**config.mk**
```make
export PLATFORM = ihp-sg13g2
export DESIGN_NAME = fetch_unit
export DESIGN_NICKNAME = d
export VERILOG_FILES = /design/src/rtl/fetch_unit.sv
export SDC_FILE = /design/constraint.sdc
export NUM_CORES = 1
export LEC_CHECK = 0
export ABC_CLOCK_PERIOD_IN_PS = 3200
export BUFFER_PORTS_ARGS = -buffer_cell sg13g2_buf_2
export CAP_MARGIN = 40
export CORE_UTILIZATION = 49
export CTS_BUF_LIST = sg13g2_buf_8
export DETAILED_ROUTE_END_ITERATION = 12
export PLACE_DENSITY = 0.83
export SLEW_MARGIN = 20
export SYNTH_ARGS = -nofsm -noshare
export SYNTH_HDL_FRONTEND = slang
export SYNTH_SLANG_ARGS = --single-unit
```
**constraint.sdc**
```tcl
create_clock -name clk -period 3.2 [get_ports clk]
set_clock_uncertainty 0.2 [all_clocks]
set_input_delay 0.32 -clock clk [delete_from_list [all_inputs] [get_ports clk]]
set_output_delay 0.32 -clock clk [all_outputs]
set_load 0.005 [all_outputs]
```
**src/rtl/fetch_unit.sv**
```systemverilog
// Instruction fetch stage: owns the PC, reads instruction memory and hands the
// fetched word to the decoder over a valid/ready handshake.
module fetch_unit #(
  parameter int                  PC_WIDTH    = 6,
  parameter int                  INSTR_WIDTH = 16,
  parameter logic [PC_WIDTH-1:0] RESET_PC    = 6'd0,
  parameter logic [3:0]          HALT_OPCODE = 4'b1111
) (
  input  logic                   clk,
  input  logic                   reset,
  input  logic                   run,
  input  logic [INSTR_WIDTH-1:0] instruction,
  output logic [PC_WIDTH-1:0]    pc,
  output logic                   imem_en,
  output logic [INSTR_WIDTH-1:0] ir,
  output logic                   ir_valid,
  input  logic                   ir_ready,
  input  logic                   branch_valid,
  input  logic [PC_WIDTH-1:0]    branch_target,
  output logic                   halted
);

  typedef enum logic [1:0] {
    IDLE  = 2'd0,
    ISSUE = 2'd1,
    VALID = 2'd2,
    HALT  = 2'd3
  } state_t;

  localparam logic [PC_WIDTH-1:0] PC_ONE = PC_WIDTH'(1);

  state_t                  state_r;
  state_t                  state_next_s;
  logic [PC_WIDTH-1:0]     pc_r;
  logic [PC_WIDTH-1:0]     pc_next_s;
  logic [INSTR_WIDTH-1:0]  ir_r;
  logic                    ir_load_s;
  logic                    ir_valid_r;
  logic                    ir_valid_next_s;
  logic                    halt_op_s;
  logic                    imem_en_s;
  logic                    halted_s;

  assign halt_op_s = (ir_r[INSTR_WIDTH-1 -: 4] == HALT_OPCODE);

  // State register
  always_ff @(posedge clk) begin
    if (reset) begin
      state_r <= IDLE;
    end else begin
      state_r <= state_next_s;
    end
  end

  // Next-state logic; a branch in VALID outranks the decoder handshake
  always_comb begin
    state_next_s = state_r;
    case (state_r)
      IDLE: begin
        if (run) state_next_s = ISSUE;
        else     state_next_s = IDLE;
      end
      ISSUE: begin
        if (branch_valid) state_next_s = ISSUE;
        else              state_next_s = VALID;
      end
      VALID: begin
        if (branch_valid)   state_next_s = ISSUE;
        else if (ir_ready) begin
          if (halt_op_s)    state_next_s = HALT;
          else if (run)     state_next_s = ISSUE;
          else              state_next_s = IDLE;
        end else            state_next_s = VALID;
      end
      HALT:    state_next_s = HALT;
      default: state_next_s = IDLE;
    endcase
  end

  // Outputs decoded from the state register
  always_comb begin
    imem_en_s = 1'b0;
    halted_s  = 1'b0;
    case (state_r)
      ISSUE:   imem_en_s = 1'b1;
      HALT:    halted_s  = 1'b1;
      default: begin
        imem_en_s = 1'b0;
        halted_s  = 1'b0;
      end
    endcase
  end

  // Datapath next values: PC, instruction capture and valid flag
  always_comb begin
    pc_next_s       = pc_r;
    ir_load_s       = 1'b0;
    ir_valid_next_s = ir_valid_r;
    case (state_r)
      IDLE: begin
        if (branch_valid) pc_next_s = branch_target;
        else              pc_next_s = pc_r;
      end
      ISSUE: begin
        if (branch_valid) begin
          pc_next_s = branch_target;
        end else begin
          ir_load_s       = 1'b1;
          ir_valid_next_s = 1'b1;
          pc_next_s       = pc_r + PC_ONE;
        end
      end
      VALID: begin
        if (branch_valid) begin
          ir_valid_next_s = 1'b0;
          pc_next_s       = branch_target;
        end else if (ir_ready) begin
          ir_valid_next_s = 1'b0;
        end else begin
          ir_valid_next_s = ir_valid_r;
        end
      end
      HALT:    ir_valid_next_s = 1'b0;
      default: ir_valid_next_s = 1'b0;
    endcase
  end

  // Datapath registers; ir keeps its last word once consumed
  always_ff @(posedge clk) begin
    if (reset) begin
      pc_r       <= RESET_PC;
      ir_r       <= {INSTR_WIDTH{1'b0}};
      ir_valid_r <= 1'b0;
    end else begin
      pc_r       <= pc_next_s;
      ir_valid_r <= ir_valid_next_s;
      if (ir_load_s) ir_r <= instruction;
    end
  end

  assign pc       = pc_r;
  assign ir       = ir_r;
  assign ir_valid = ir_valid_r;
  assign imem_en  = imem_en_s;
  assign halted   = halted_s;

endmodule

```
# After elaboration in Yosys (flattened, before gate mapping)
# Cells that the tools add are included.
classes:
  addsub: 1
  eq_ne: 7
  n_mux: 17
  reduce_logical: 6
ops:
  columns: ["operator", "n"]
  rows:
  - ["2-to-1 mux 6 bit", 2]
  - ["one-hot mux 6 bit (2 select lines)", 1]
  - ["2-to-1 mux 1 bit", 8]
  - ["2-to-1 mux 2 bit", 4]
  - ["one-hot mux 2 bit (4 select lines)", 1]
  - ["adder 6 x 1 -> 6 bit (second input constant)", 1]
  - ["equality test 2 bit (second input constant)", 2]
  - ["equality test 4 bit (second input constant)", 1]
  - ["!= test 3 bit (second input constant)", 1]
  - ["one-hot mux 1 bit (3 select lines)", 1]
  - ["AND reduction 3 bit", 1]
  - ["nonzero test 3 bit", 1]
  - ["equality test 2 x 1 -> 1 bit (second input constant)", 1]
  - ["zero test 2 bit", 1]
  - ["!= test 2 x 1 -> 1 bit (second input constant)", 1]
  - ["!= test 2 bit (second input constant)", 1]
  - ["AND reduction 2 bit", 1]
  - ["nonzero test 2 bit", 1]
  - ["OR reduction 2 bit", 1]
totals:
  reg_bits: 25
  output_inout_bits: 25
  elab_cells: 35

# Depth between registers and ports, before layout
# Gate-level depths: netlist (run 1).
depth:
  word_depth: 5
  mapped_depth: 7

# Worst setup path after synthesis (run 1)
# No wires, ideal clock.
synth_timing:
  path_type: "input port to flip-flop"
  start: "input branch_valid"
  end: "register pc_r[5], in the netlist pc[5]"
  setup_time_ps: 121
  arrival_ps: 850
  required_time_ps: 2879
  slack_ps: 2030
  path_stages: 6
  n_path_buf: 2
  cell_sequence: "buf_8 > nor2_2 > and2_1 > buf_8 > and4_1 > nor3_1"
synth_between:
  elab_chain_cells: 2
  word_cells_on_any_way: 4
  cone_classes: "eq/ne: 1; mux: 2; reduce/logical: 1"
synth_rtl:
  columns: ["element", "line", "text"]
  rows:
  - ["start, declared", "18", "input logic branch_valid,"]
  - ["2-to-1 mux 6 bit / != test 2 x 1 -> 1 bit (equally long branches)", null, null]
  - ["one-hot mux 6 bit (2 select lines) / AND reduction 2 bit (equally long branches)", null, null]
  - ["end signal, assigned", "135", "pc_r <= pc_next_s;"]
  - ["end, declared", "34", "logic [PC_WIDTH-1:0] pc_r;"]
# Several ways; a longest one is shown, not always the timed one.
# A chain may end at the register's enable or synchronous reset.

# Worst setup path in the final report (run 1)
layout_timing:
  start: "register state_r[0]"
  end: "register pc_r[5], in the netlist pc[5]"
layout_between:
  elab_chain_cells: 4
  word_cells_on_any_way: 8
  cone_classes: "eq/ne: 3; mux: 1; reduce/logical: 4"
layout_rtl:
  columns: ["element", "line", "text"]
  rows:
  - ["start, declared", "32", "state_t state_r;"]
  - ["start signal, assigned", "51", "state_r <= state_next_s;"]
  - ["equality test 2 bit / zero test 2 bit (equally long branches)", "99", "case (state_r)"]
  - ["OR reduction 2 bit (no line)", null, null]
  - ["!= test 2 x 1 -> 1 bit (no line) / nonzero test 2 bit (equally long branches)", null, null]
  - ["AND reduction 2 bit (no line)", null, null]
# Several ways; a longest one is shown, not always the timed one.

==> metrics.txt, run 1 <==
status finished, final reports clean; routed via count 1,148; Fin Setup TNS 0 ns; post-synthesis sequential element count 25; Min-Delay Path Class register to register; mapped cell area roughly 2500 µm²; number of tap instances 0; routability cong. ~0.53; worst slew margin relative to its limit 0.924; maximum number of pins on one net before global-route repair 9; dominant cell type by count on the critical path buf_1; final hold violation count 0; critical path capture point type register; total clock sinks 25; number of H-tree levels 2; leakage approximately 0.12 µW; dominant combinational cell family by area after synthesis simple AND/OR/NAND/NOR gates; wire length of the first global-routing pass roughly 7.6 mm; data required time at the worst endpoint just over 3 ns; count of different cell masters after synthesis 28; RSZ-0062 raised after global routing no; post-route insts no fill 235; drt wl/cell slightly above 20 µm; count of input and output buffers 51; total of endpoints with negative setup slack in the final report 0; Worst IR Drop VDD roughly 2.1 mV; average cell area after synthesis 16.6 µm²; YS warnings 1; largest cells by area after synthesis dfrbpq_1, nand2_1, a21oi_2; simple-gate portion of the synthesized area 0.245; max-slew violation count 0; post-route clock period utilization 0.419; x dimension of the die roughly 110 µm; buffers plus inverters on the worst setup path 2; Clk pin slew, worst setup/hold paths 0.03 ns; cell chain of the critical path buf_1 > and2_1 > buf_1 > and4_1 > nor3_1; antenna violations before repair 0; DP Wirelength between 3 and 4 mm; placeable core area between 4000 and 5000 µm²; kind of start point of the critical path register; GR Layer Usage Metal2 0.167; CTS max path bufs 2; maximum operating frequency between 700 and 800 MHz; fraction of layout instances using a drive strength above 1 0.332; I/O pin count 52; flip-flop and latch area 1220 µm²; Pre-antenna DRT Iters 4; total routing resource utilization after global routing 0.0614; count of filler cells inserted in the layout approximately 280; net total in the final layout roughly 260; Yosys top cell by area dfrbpq_1; most crowded layer after global routing Metal2; clock tree root driver cell buf_8; post-synthesis sequential area ratio 0.489; Min Clock Period, post-route roughly 1.3 ns; CTS buffer count 5; complex-gate fraction of the synthesized area 0.178; maximum single-stage delay on the critical path around 0.24 ns; std cell rows 18; XOR/XNOR Fraction of Synth Area 0; CTS-repair resized insts 0; Crit Path Class register to register; DIE HEIGHT roughly 110 µm; CTS tree built; clock insertion delay at the later pin of the skew report approximately 0.14 ns; Metal3 usage 0.0883; Yosys top cell area share 0.489; largest fanout on the critical path 8; Core Util, Final 0.659; Post-route DRC 0; remaining global-route overflow 0; overall power consumption roughly 710 µW; number of global-route vias before repair 1,212; area of the die around 11,000 µm²; # diodes 0; number of instances in the synthesized netlist ~150; Metal4 track utilization from global routing 0; number of DRC violations after detailed-routing iteration 0 between 40 and 50; multiplexer share of the synthesized area 0.00725; power density normalized to cell area 224 nW/µm²; placed cell count about 230; count of max-cap constraint violations 0; Routed WL about 4.8 mm; transition time at the pin with the least slew margin between 0.15 and 0.2 ns; initial core utilization 0.518; number of vias per cell after detailed routing about 4.9; post-CTS setup repair buffer count 0; Largest delay share family, worst path simple AND/OR/NAND/NOR gates; slowest cell on the critical path and2_1; arrival time at the worst endpoint ~1.2 ns; area growth from synthesis to layout 27.2%; pins over their fanout limit 0; total area of multi-input combinational cells 1080 µm²; number of buffers inserted by hold repair at cts 0; Antenna Violating Nets Remaining 0
[kinds of logic (layout without fill, tap and decap cells)]
family / Yosys count / after routing
other cells: 1 / 25
flops: 25 / 25
mux: 1 / 1
compound gates: 41 / 41
simple gates: 69 / 69
buf+inv: 14 / 74
[routing by layer]
metal	share of wire	wire length (µm)	up-vias
Metal5	0	0	-
Metal4	0.012	56	0
Metal3	0.41	1960	8
Metal2	0.58	2760	469
Metal1	-	-	671
[path summary, 6_finish.rpt]
| path | startpoint | cells past startpoint | slack, ns | to |
|---|---|---|---|---|
| hold reg to reg | ir[8] | 2 | 0.1 | ir[8] |
| hold / removal | ir[8] | 2 | 0.1 | ir[8] |
| setup / recovery | state_r[0] | 5 | 1.86 | pc[5] |
| setup reg to reg | state_r[0] | 5 | 1.86 | pc[5] |
[synthesized netlist by cell type]
library cell	n
inv_1	3
nand2_2	11
nor3_1	4
and2_1	2
and3_1	1
dfrbpq_1	25
o21ai_1	12
buf_1	4
nor2_1	5
buf_8	3
or2_1	1
mux2_1	1
nand4_1	1
buf_16	1
buf_4	1
and4_1	2
a21oi_2	10
nor2_2	1
buf_2	2
a221oi_1	3
nand3_1	3
tiehi	1
a21o_1	1
nand2_1	27
nand3b_1	2
nand2b_1	5
a21oi_1	15
nor2b_1	4
[state kept, by name, indices dropped and copies added (netlist names)]
signal	flops
pc	6
ir	16
ir_valid	1
state_r	2
[per-stage QoR]
| stage | hold slack (ns) | worst slack (ns) | instance area [µm²] |
|---|---|---|---|
| detailed placement | 0.0921 | 1.71 | 3050 |
| CTS | 0.0999 | 1.84 | 3180 |
| finish | 0.0970 | 1.86 | 3180 |
| global placement | 0.0864 | 1.73 | 3050 |
| global route | 0.119 | 1.76 | 3180 |
| floorplan | 0.0853 | 2.03 | 2680 |
[layout make-up]
cell class              count  area share
flip-flops and latches     25       0.385
tie cells                  25      0.0570
clock inverters             3     0.00513
inverters                   3     0.00513
clock buffers               5      0.0370
repair buffers             63       0.173
multi-input cells         111       0.338
[worst register-to-register path, stage by stage (launching register included)]
cell and delay [ns]:
dfrbpq_1 0.20, buf_1 0.17, and2_1 0.24, buf_1 0.20, and4_1 0.18, nor3_1 0.04
[layout by cell type (no fill, tap or decap)]
cell       n
a21o_1     1
a21oi_1   15
a21oi_2   10
a221oi_1   3
and2_1     2
and3_1     1
and4_1     2
buf_1     12
buf_2     51
buf_8      5
dfrbpq_1  25
inv_1      6
mux2_1     1
nand2_1   27
nand2_2   11
nand2b_1   5
nand3_1    3
nand3b_1   2
nand4_1    1
nor2_1     5
nor2_2     1
nor2b_1    4
nor3_1     4
o21ai_1   12
or2_1      1
tiehi     25
[where the power goes]
part           switching [µW]  total, µW  internal (µW)
combinational            37.9       70.4           32.5
clock                    74.6        193            118
sequential               8.44        452            443
total                     121        715            594
Power figures use the tool's default switching activity.
==> run 2, diff against run 1 <==
- ABC_CLOCK_PERIOD_IN_PS: 3200 -> 1400
- clock period: 3.2 -> 1.4 ns (I/O delays scaled with it)
==> run 2 against run 1 <==
  * Design area rose by 9.2%
  * Hold slack got worse by 0.079 ns
  * Critical path depth is 1 higher
  * Largest power group unchanged
==> metrics.txt, run 2 (synthesis gave the netlist of run 1 again) <==
wire length of the first global-routing pass roughly 8.3 mm; wl on Metal2 3.25 mm; total area of multi-input combinational cells roughly 1100 µm²; std cell rows 18; leading cell type in the layout, fill and taps excluded buf_2; Core Util, Final 0.719; area of the die around 11,000 µm²; worst slew margin relative to its limit 0.919; Hold Path Depth 3; critical path capture point type register; count of input and output buffers approximately 50; Clk pin slew, worst setup/hold paths approximately 0.030 ns; transition time at the pin with the least slew margin between 0.2 and 0.25 ns; routed via count roughly 1.3k; total of endpoints with negative setup slack in the final report 0; total routing resource utilization after global routing 0.0684; Antenna Violating Nets Remaining 0; final hold violation count 0; Crit Path Class input pin to register; CTS buffer count 5; length of routed Metal4 wiring roughly 66 µm; pins over their fanout limit 0; Worst IR Drop VDD approximately 9.8 mV; number of H-tree levels 2; placeable core area roughly 4800 µm²; final cell area excluding filler cells approximately 3500 µm²; Largest register FFs 16; CTS tree built; maximum number of pins on one net before global-route repair 9; slowest cell on the critical path dlygate4sd3_1; net total in the final layout about 280; setup slack, reg-to-reg 0.23 ns; Metal4 track utilization from global routing 0; dominant cell type by count on the critical path buf_2; DP Wirelength around 4.0 mm; commonest cells after routing, fill and taps aside buf_2, nand2_1, dfrbpq_1, tiehi, dlygate4sd3_1; data required time at the worst endpoint around 1.2 ns; number of global-route vias before repair ~1.3k; post-route clock period utilization 0.841; antenna violations before repair 0; clock insertion delay at the later pin of the skew report approximately 0.14 ns; Routed WL about 5.4 mm; leakage around 0.11 µW; buffers plus inverters on the worst setup path 3; number of vias per cell after detailed routing 5.09; area growth from synthesis to layout 38.8%; RSZ-0062 raised after global routing no; flip-flop and latch area between 1000 and 1500 µm²; clock tree root driver cell buf_8; Min-Delay Path Class input pin to register; Metal3 usage 0.0913; largest fanout on the critical path 8; Pre-antenna DRT Iters 4; routed wire length on Metal3 2.04 mm; Fin Setup TNS 0 ns; count of max-cap constraint violations 0; number of tap instances 0; GR Layer Usage Metal2 0.195; DIE HEIGHT about 110 µm; power density normalized to cell area roughly 480 nW/µm²; number of DRC violations after detailed-routing iteration 0 47; remaining global-route overflow 0; total cell area at the placement stage a little over 3000 µm²; routability cong. ~0.53; Largest delay share family, worst path buffers and inverters; fraction of layout instances using a drive strength above 1 0.324; endpoint of the worst-slack reg-to-reg timing path ir[11]; Min Clock Period, post-route roughly 1.2 ns; count of filler cells inserted in the layout between 200 and 250; endpoint of the worst hold-timing path pc[2]; max-slew violation count 0; initial core utilization 0.518; hold wc startpoint branch_valid; maximum single-stage delay on the critical path 0.36 ns; Post-route DRC 0; drt wl/cell about 21 µm; status finished, final reports clean; CTS-repair resized insts 0; maximum operating frequency about 850 MHz; startpoint of the worst register-to-register path state_r[1]; cell chain of the critical path dlygate4sd3_1 > buf_2 > buf_2 > a21oi_1 > o21ai_1 > nor3_1; worst-case reg-to-reg path depth 5; x dimension of the die around 110 µm; kind of start point of the critical path input pin; arrival time at the worst endpoint 0.99 ns; most crowded layer after global routing Metal2; CTS max path bufs 2; I/O pin count 52; total clock sinks 25; # diodes 0
[run 2: worst register-to-register path: cells and delay by family (launching register included)]
| family | cells | stage delay [ns] |
|---|---|---|
| buffers and inverters | 1 | 0.20 |
| AND/OR/NAND/NOR | 3 | 0.42 |
| AO/OA/AOI/OAI | 1 | 0.06 |
| flip-flops | 1 | 0.18 |
[run 2: where the power goes]
part | switching [µW] | internal (µW) | total (µW)
registers | 18.5 | 1010 | 1030
clock network | 173 | 270 | 443
logic | 94.5 | 102 | 196
total | 286 | 1380 | 1670
[run 2: through the flow]
| step | std cells | setup WS (ns) | total power, µW | hold WS [ns] |
|---|---|---|---|---|
| floorplan | 175 | 0.361 | 1140 | 0.0392 |
| global placement | 228 | 0.209 | 1200 | 0.0884 |
| detailed placement | 228 | 0.174 | 1210 | 0.0944 |
| CTS | 253 | 0.225 | 1680 | 0.00922 |
| global route | 253 | 0.102 | 1730 | 0.0231 |
| finish | 253 | 0.222 | 1670 | 0.0184 |
[run 2: layout make-up]
cell class,count,share of cell area
tie cells,25,0.0522
clock inverters,3,0.00470
repair buffers,81,0.242
multi-input cells,111,0.310
flip-flops and latches,25,0.352
inverters,3,0.00470
clock buffers,5,0.0339
[run 2: how the worst max path moves through the flow]
stage | startpoint | end | slack (ns) | cells after the start
after floorplan | state_r[1] | pc[5] | 0.36 | 6
after CTS | reset | pc[5] | 0.22 | 6
after detailed placement | branch_valid | ir[0] | 0.17 | 6
after global routing | state_r[0] | pc[4] | 0.10 | 5
final | reset | pc[5] | 0.22 | 6
after global placement | branch_valid | ir[9] | 0.21 | 6
[run 2: what timing repair did]
action,in CTS,in global routing
hold buffers,17,0
endpoints found under the hold margin,16,0
setup buffers,0,0
[run 2: metal layers]
| metal | vias up | part of all wire |
|---|---|---|
| Metal2 | 554 | 0.61 |
| Metal4 | 0 | 0.012 |
| Metal3 | 24 | 0.38 |
| Metal1 | 709 | - |
| Metal5 | - | 0 |
==> run 3, diff against run 2 <==
- ABC_AREA: default -> 1
- ABC_CLOCK_PERIOD_IN_PS: 1400 -> 950
- CORE_UTILIZATION: 49 -> 45
- clock period: 1.4 -> 0.95 ns (I/O delays scaled with it)
==> run 3 against run 2 <==
  * The run now ends with negative setup slack unresolved
  * Sequential share of layout area is 3.7 points lower
  * Clock-buffer cell count unchanged
  * Via count grew 17%
  * Clock power grew 48%
  * Register-to-register slack got worse by 0.41 ns
  * Utilization increased by 16 points
  * Power grew 58%
  * First-iteration DRC count grew 77%
  * Critical path type is now register to register
  * Critical endpoint is now pc[4]
  * Highest routed layer is now Metal5
==> metrics.txt, run 3 <==
cell chain of the critical path buf_8 > nand2_2 > o21ai_1 > buf_4 > a21oi_1 > o21ai_1 > nor2_1; drt wl/cell between 20 and 25 µm; top cells by count, synth a21oi_1, inv_1, dfrbpq_1, o21ai_1, nand2_1; status finished with violations; Core Util, Final 0.876; Post-route DRC 0; YS warnings 1; placed cell count ~240; setup slack at placement -0.159 ns; count of input and output buffers between 50 and 60; fraction of layout instances using a drive strength above 1 0.322; remaining global-route overflow 0; Antenna Violating Nets Remaining 0; average cell area after synthesis 15.3 µm²; number of vias per cell after detailed routing roughly 5.3; number of global-route vias before repair about 1.4k; clock insertion delay at the later pin of the skew report roughly 0.14 ns; least setup slack across all paths after layout -0.185 ns; maximum number of pins on one net before global-route repair 9; wire length of the first global-routing pass approximately 9.0 mm; violated checks negative setup slack; Largest delay share family, worst path compound AO/OA/AOI/OAI gates; largest cells by area after synthesis dfrbpq_1, a21oi_1, o21ai_1; total area of multi-input combinational cells between 700 and 800 µm²; commonest cells after routing, fill and taps aside buf_2, buf_1, inv_1; std cell rows 17; placeable core area 4440 µm²; total routing resource utilization after global routing 0.0760; CTS max path bufs 2; number of instances in the synthesized netlist ~140; arrival time at the worst endpoint 0.96 ns; prevailing post-synth register cell dfrbpq_1; max-slew violation count 0; kind of start point of the critical path register; routed via count 1,509; final hold violation count 0; Crit Path Class register to register; power density normalized to cell area approximately 700 nW/µm²; leading cell type in the layout, fill and taps excluded buf_2; transition time at the pin with the least slew margin ~0.16 ns; post-synthesis sequential element count 25; count of filler cells inserted in the layout roughly 130; buffers plus inverters on the worst setup path 2; pins over their fanout limit 0; minimum hold slack between 0.03 and 0.04 ns; number of H-tree levels 2; Min Clock Period, post-route between 1 and 1.5 ns; number of DRC violations after detailed-routing iteration 0 83; Yosys top cell by area dfrbpq_1; data required time at the worst endpoint just under 0.8 ns; slowest cell on the critical path dfrbpq_2; DIE HEIGHT around 100 µm; initial core utilization 0.488; wl on Metal2 about 3.3 mm; largest fanout on the critical path 7; clock tree root driver cell buf_8; antenna violations before repair 0; Clk pin slew, worst setup/hold paths ~0.030 ns; routability cong. 0.511; area growth from synthesis to layout 79.6%; I/O pin count 52; dominant cell type by count on the critical path o21ai_1; worst slew margin relative to its limit 0.936; total clock sinks 25; net total in the final layout around 310; Min-Delay Path Class input pin to register; Largest register FFs 16; CTS buffer count 5; critical path capture point type register; area of the die ~11,000 µm²; x dimension of the die between 100 and 150 µm; post-route insts no fill between 200 and 300; flip-flop and latch area 1230 µm²; # diodes 0; post-route clock period utilization 1.19; DP Wirelength 3.94 mm; CTS tree built; mapped cell area around 2200 µm²; count of different cell masters after synthesis 20; Yosys top cell area share 0.565; total of endpoints with negative setup slack in the final report 27; length of routed Metal4 wiring 413 µm; routed wire length on Metal3 2.45 mm; count of max-cap constraint violations 0; Pre-antenna DRT Iters 4; Worst IR Drop VDD about 5.4 mV; most repeated cell in the gate-level netlist after synthesis a21oi_1; leakage 0.0786 µW; RSZ-0062 raised after global routing yes; number of tap instances 0; maximum operating frequency between 800 and 900 MHz; maximum single-stage delay on the critical path 0.20 ns; post-synthesis sequential area ratio 0.565; Routed WL 6.15 mm
-- run 3: cell count changes after synthesis, sizes merged, moves of 3 or more --
| cell | previous run | this run |
|---|---|---|
| nor2b | 4 | 1 |
| nand2b | 5 | 1 |
| nand2 | 38 | 12 |
| inv | 3 | 28 |
| o21ai | 12 | 25 |
| nor3 | 4 | 1 |
| buf | 11 | 6 |
-- run 3: logic make-up (layout without fill, tap and decap cells) --
kind of cell	after synthesis	count (layout)	share of synthesized area
AOI/OAI and AO/OA	55	55	0.235
buffers and inverters	34	154	0.0946
DFF	25	25	0.565
other	1	25	0.00335
and+or+nand+nor	27	27	0.101
-- run 3: final cells by class --
cell class / count / share of cell area
repair buffers: 118 / 0.357
clock inverters: 3 / 0.00420
tie cells: 25 / 0.0466
clock buffers: 5 / 0.0303
multi-input cells: 82 / 0.201
inverters: 28 / 0.0452
flip-flops and latches: 25 / 0.316
-- run 3: per-stage QoR --
step / setup TNS (ns) / total power [µW] / area (µm²)
2_1_floorplan: -0.421 / 1680 / 2360
3_3_place_gp: -1.88 / 1840 / 3070
3_5_place_dp: -2.72 / 1850 / 3070
4_1_cts: -2.06 / 2600 / 3770
5_1_grt: -4.11 / 2740 / 3890
6_report: -3.01 / 2650 / 3890
-- run 3: worst min-delay path: stages --
cell and delay (ns):
buf_2 0.06, nand2b_1 0.08, a21oi_1 0.07, nor2_1 0.04
-- run 3: final timing paths --
kind | start | end | slack [ns] | depth (start not counted)
worst max-delay path | state_r[0] | pc[4] | -0.18 | 7
worst min-delay path | branch_target[4] | pc[4] | 0.04 | 4
worst max register to register | state_r[0] | pc[4] | -0.18 | 7
worst min register to register | ir[3] | ir[3] | 0.13 | 2
-- run 3: report_power, final --
group          internal (µW)  total, µW  switching [µW]
logic                    248        439             191
registers               1520       1550            30.9
clock network            398        655             257
total                   2170       2650             479
-- run 3: layer usage --
| layer | vias up | part of all wire | global-route usage |
|---|---|---|---|
| Metal5 | - | 0.0020 | 0 |
| Metal4 | 4 | 0.067 | 0.00536 |
| Metal3 | 77 | 0.40 | 0.111 |
| Metal2 | 677 | 0.53 | 0.200 |
| Metal1 | 751 | - | - |
-- run 3: repair_timing --
item | in CTS | in global routing
gates resized for setup | 13 | 24
cloned | 0 | 0
hold buffers | 21 | 0
setup buffers | 14 | 6
setup endpoints to repair | 24 | 27
pin swaps | 11 | 15
endpoints found under the hold margin | 21 | 0
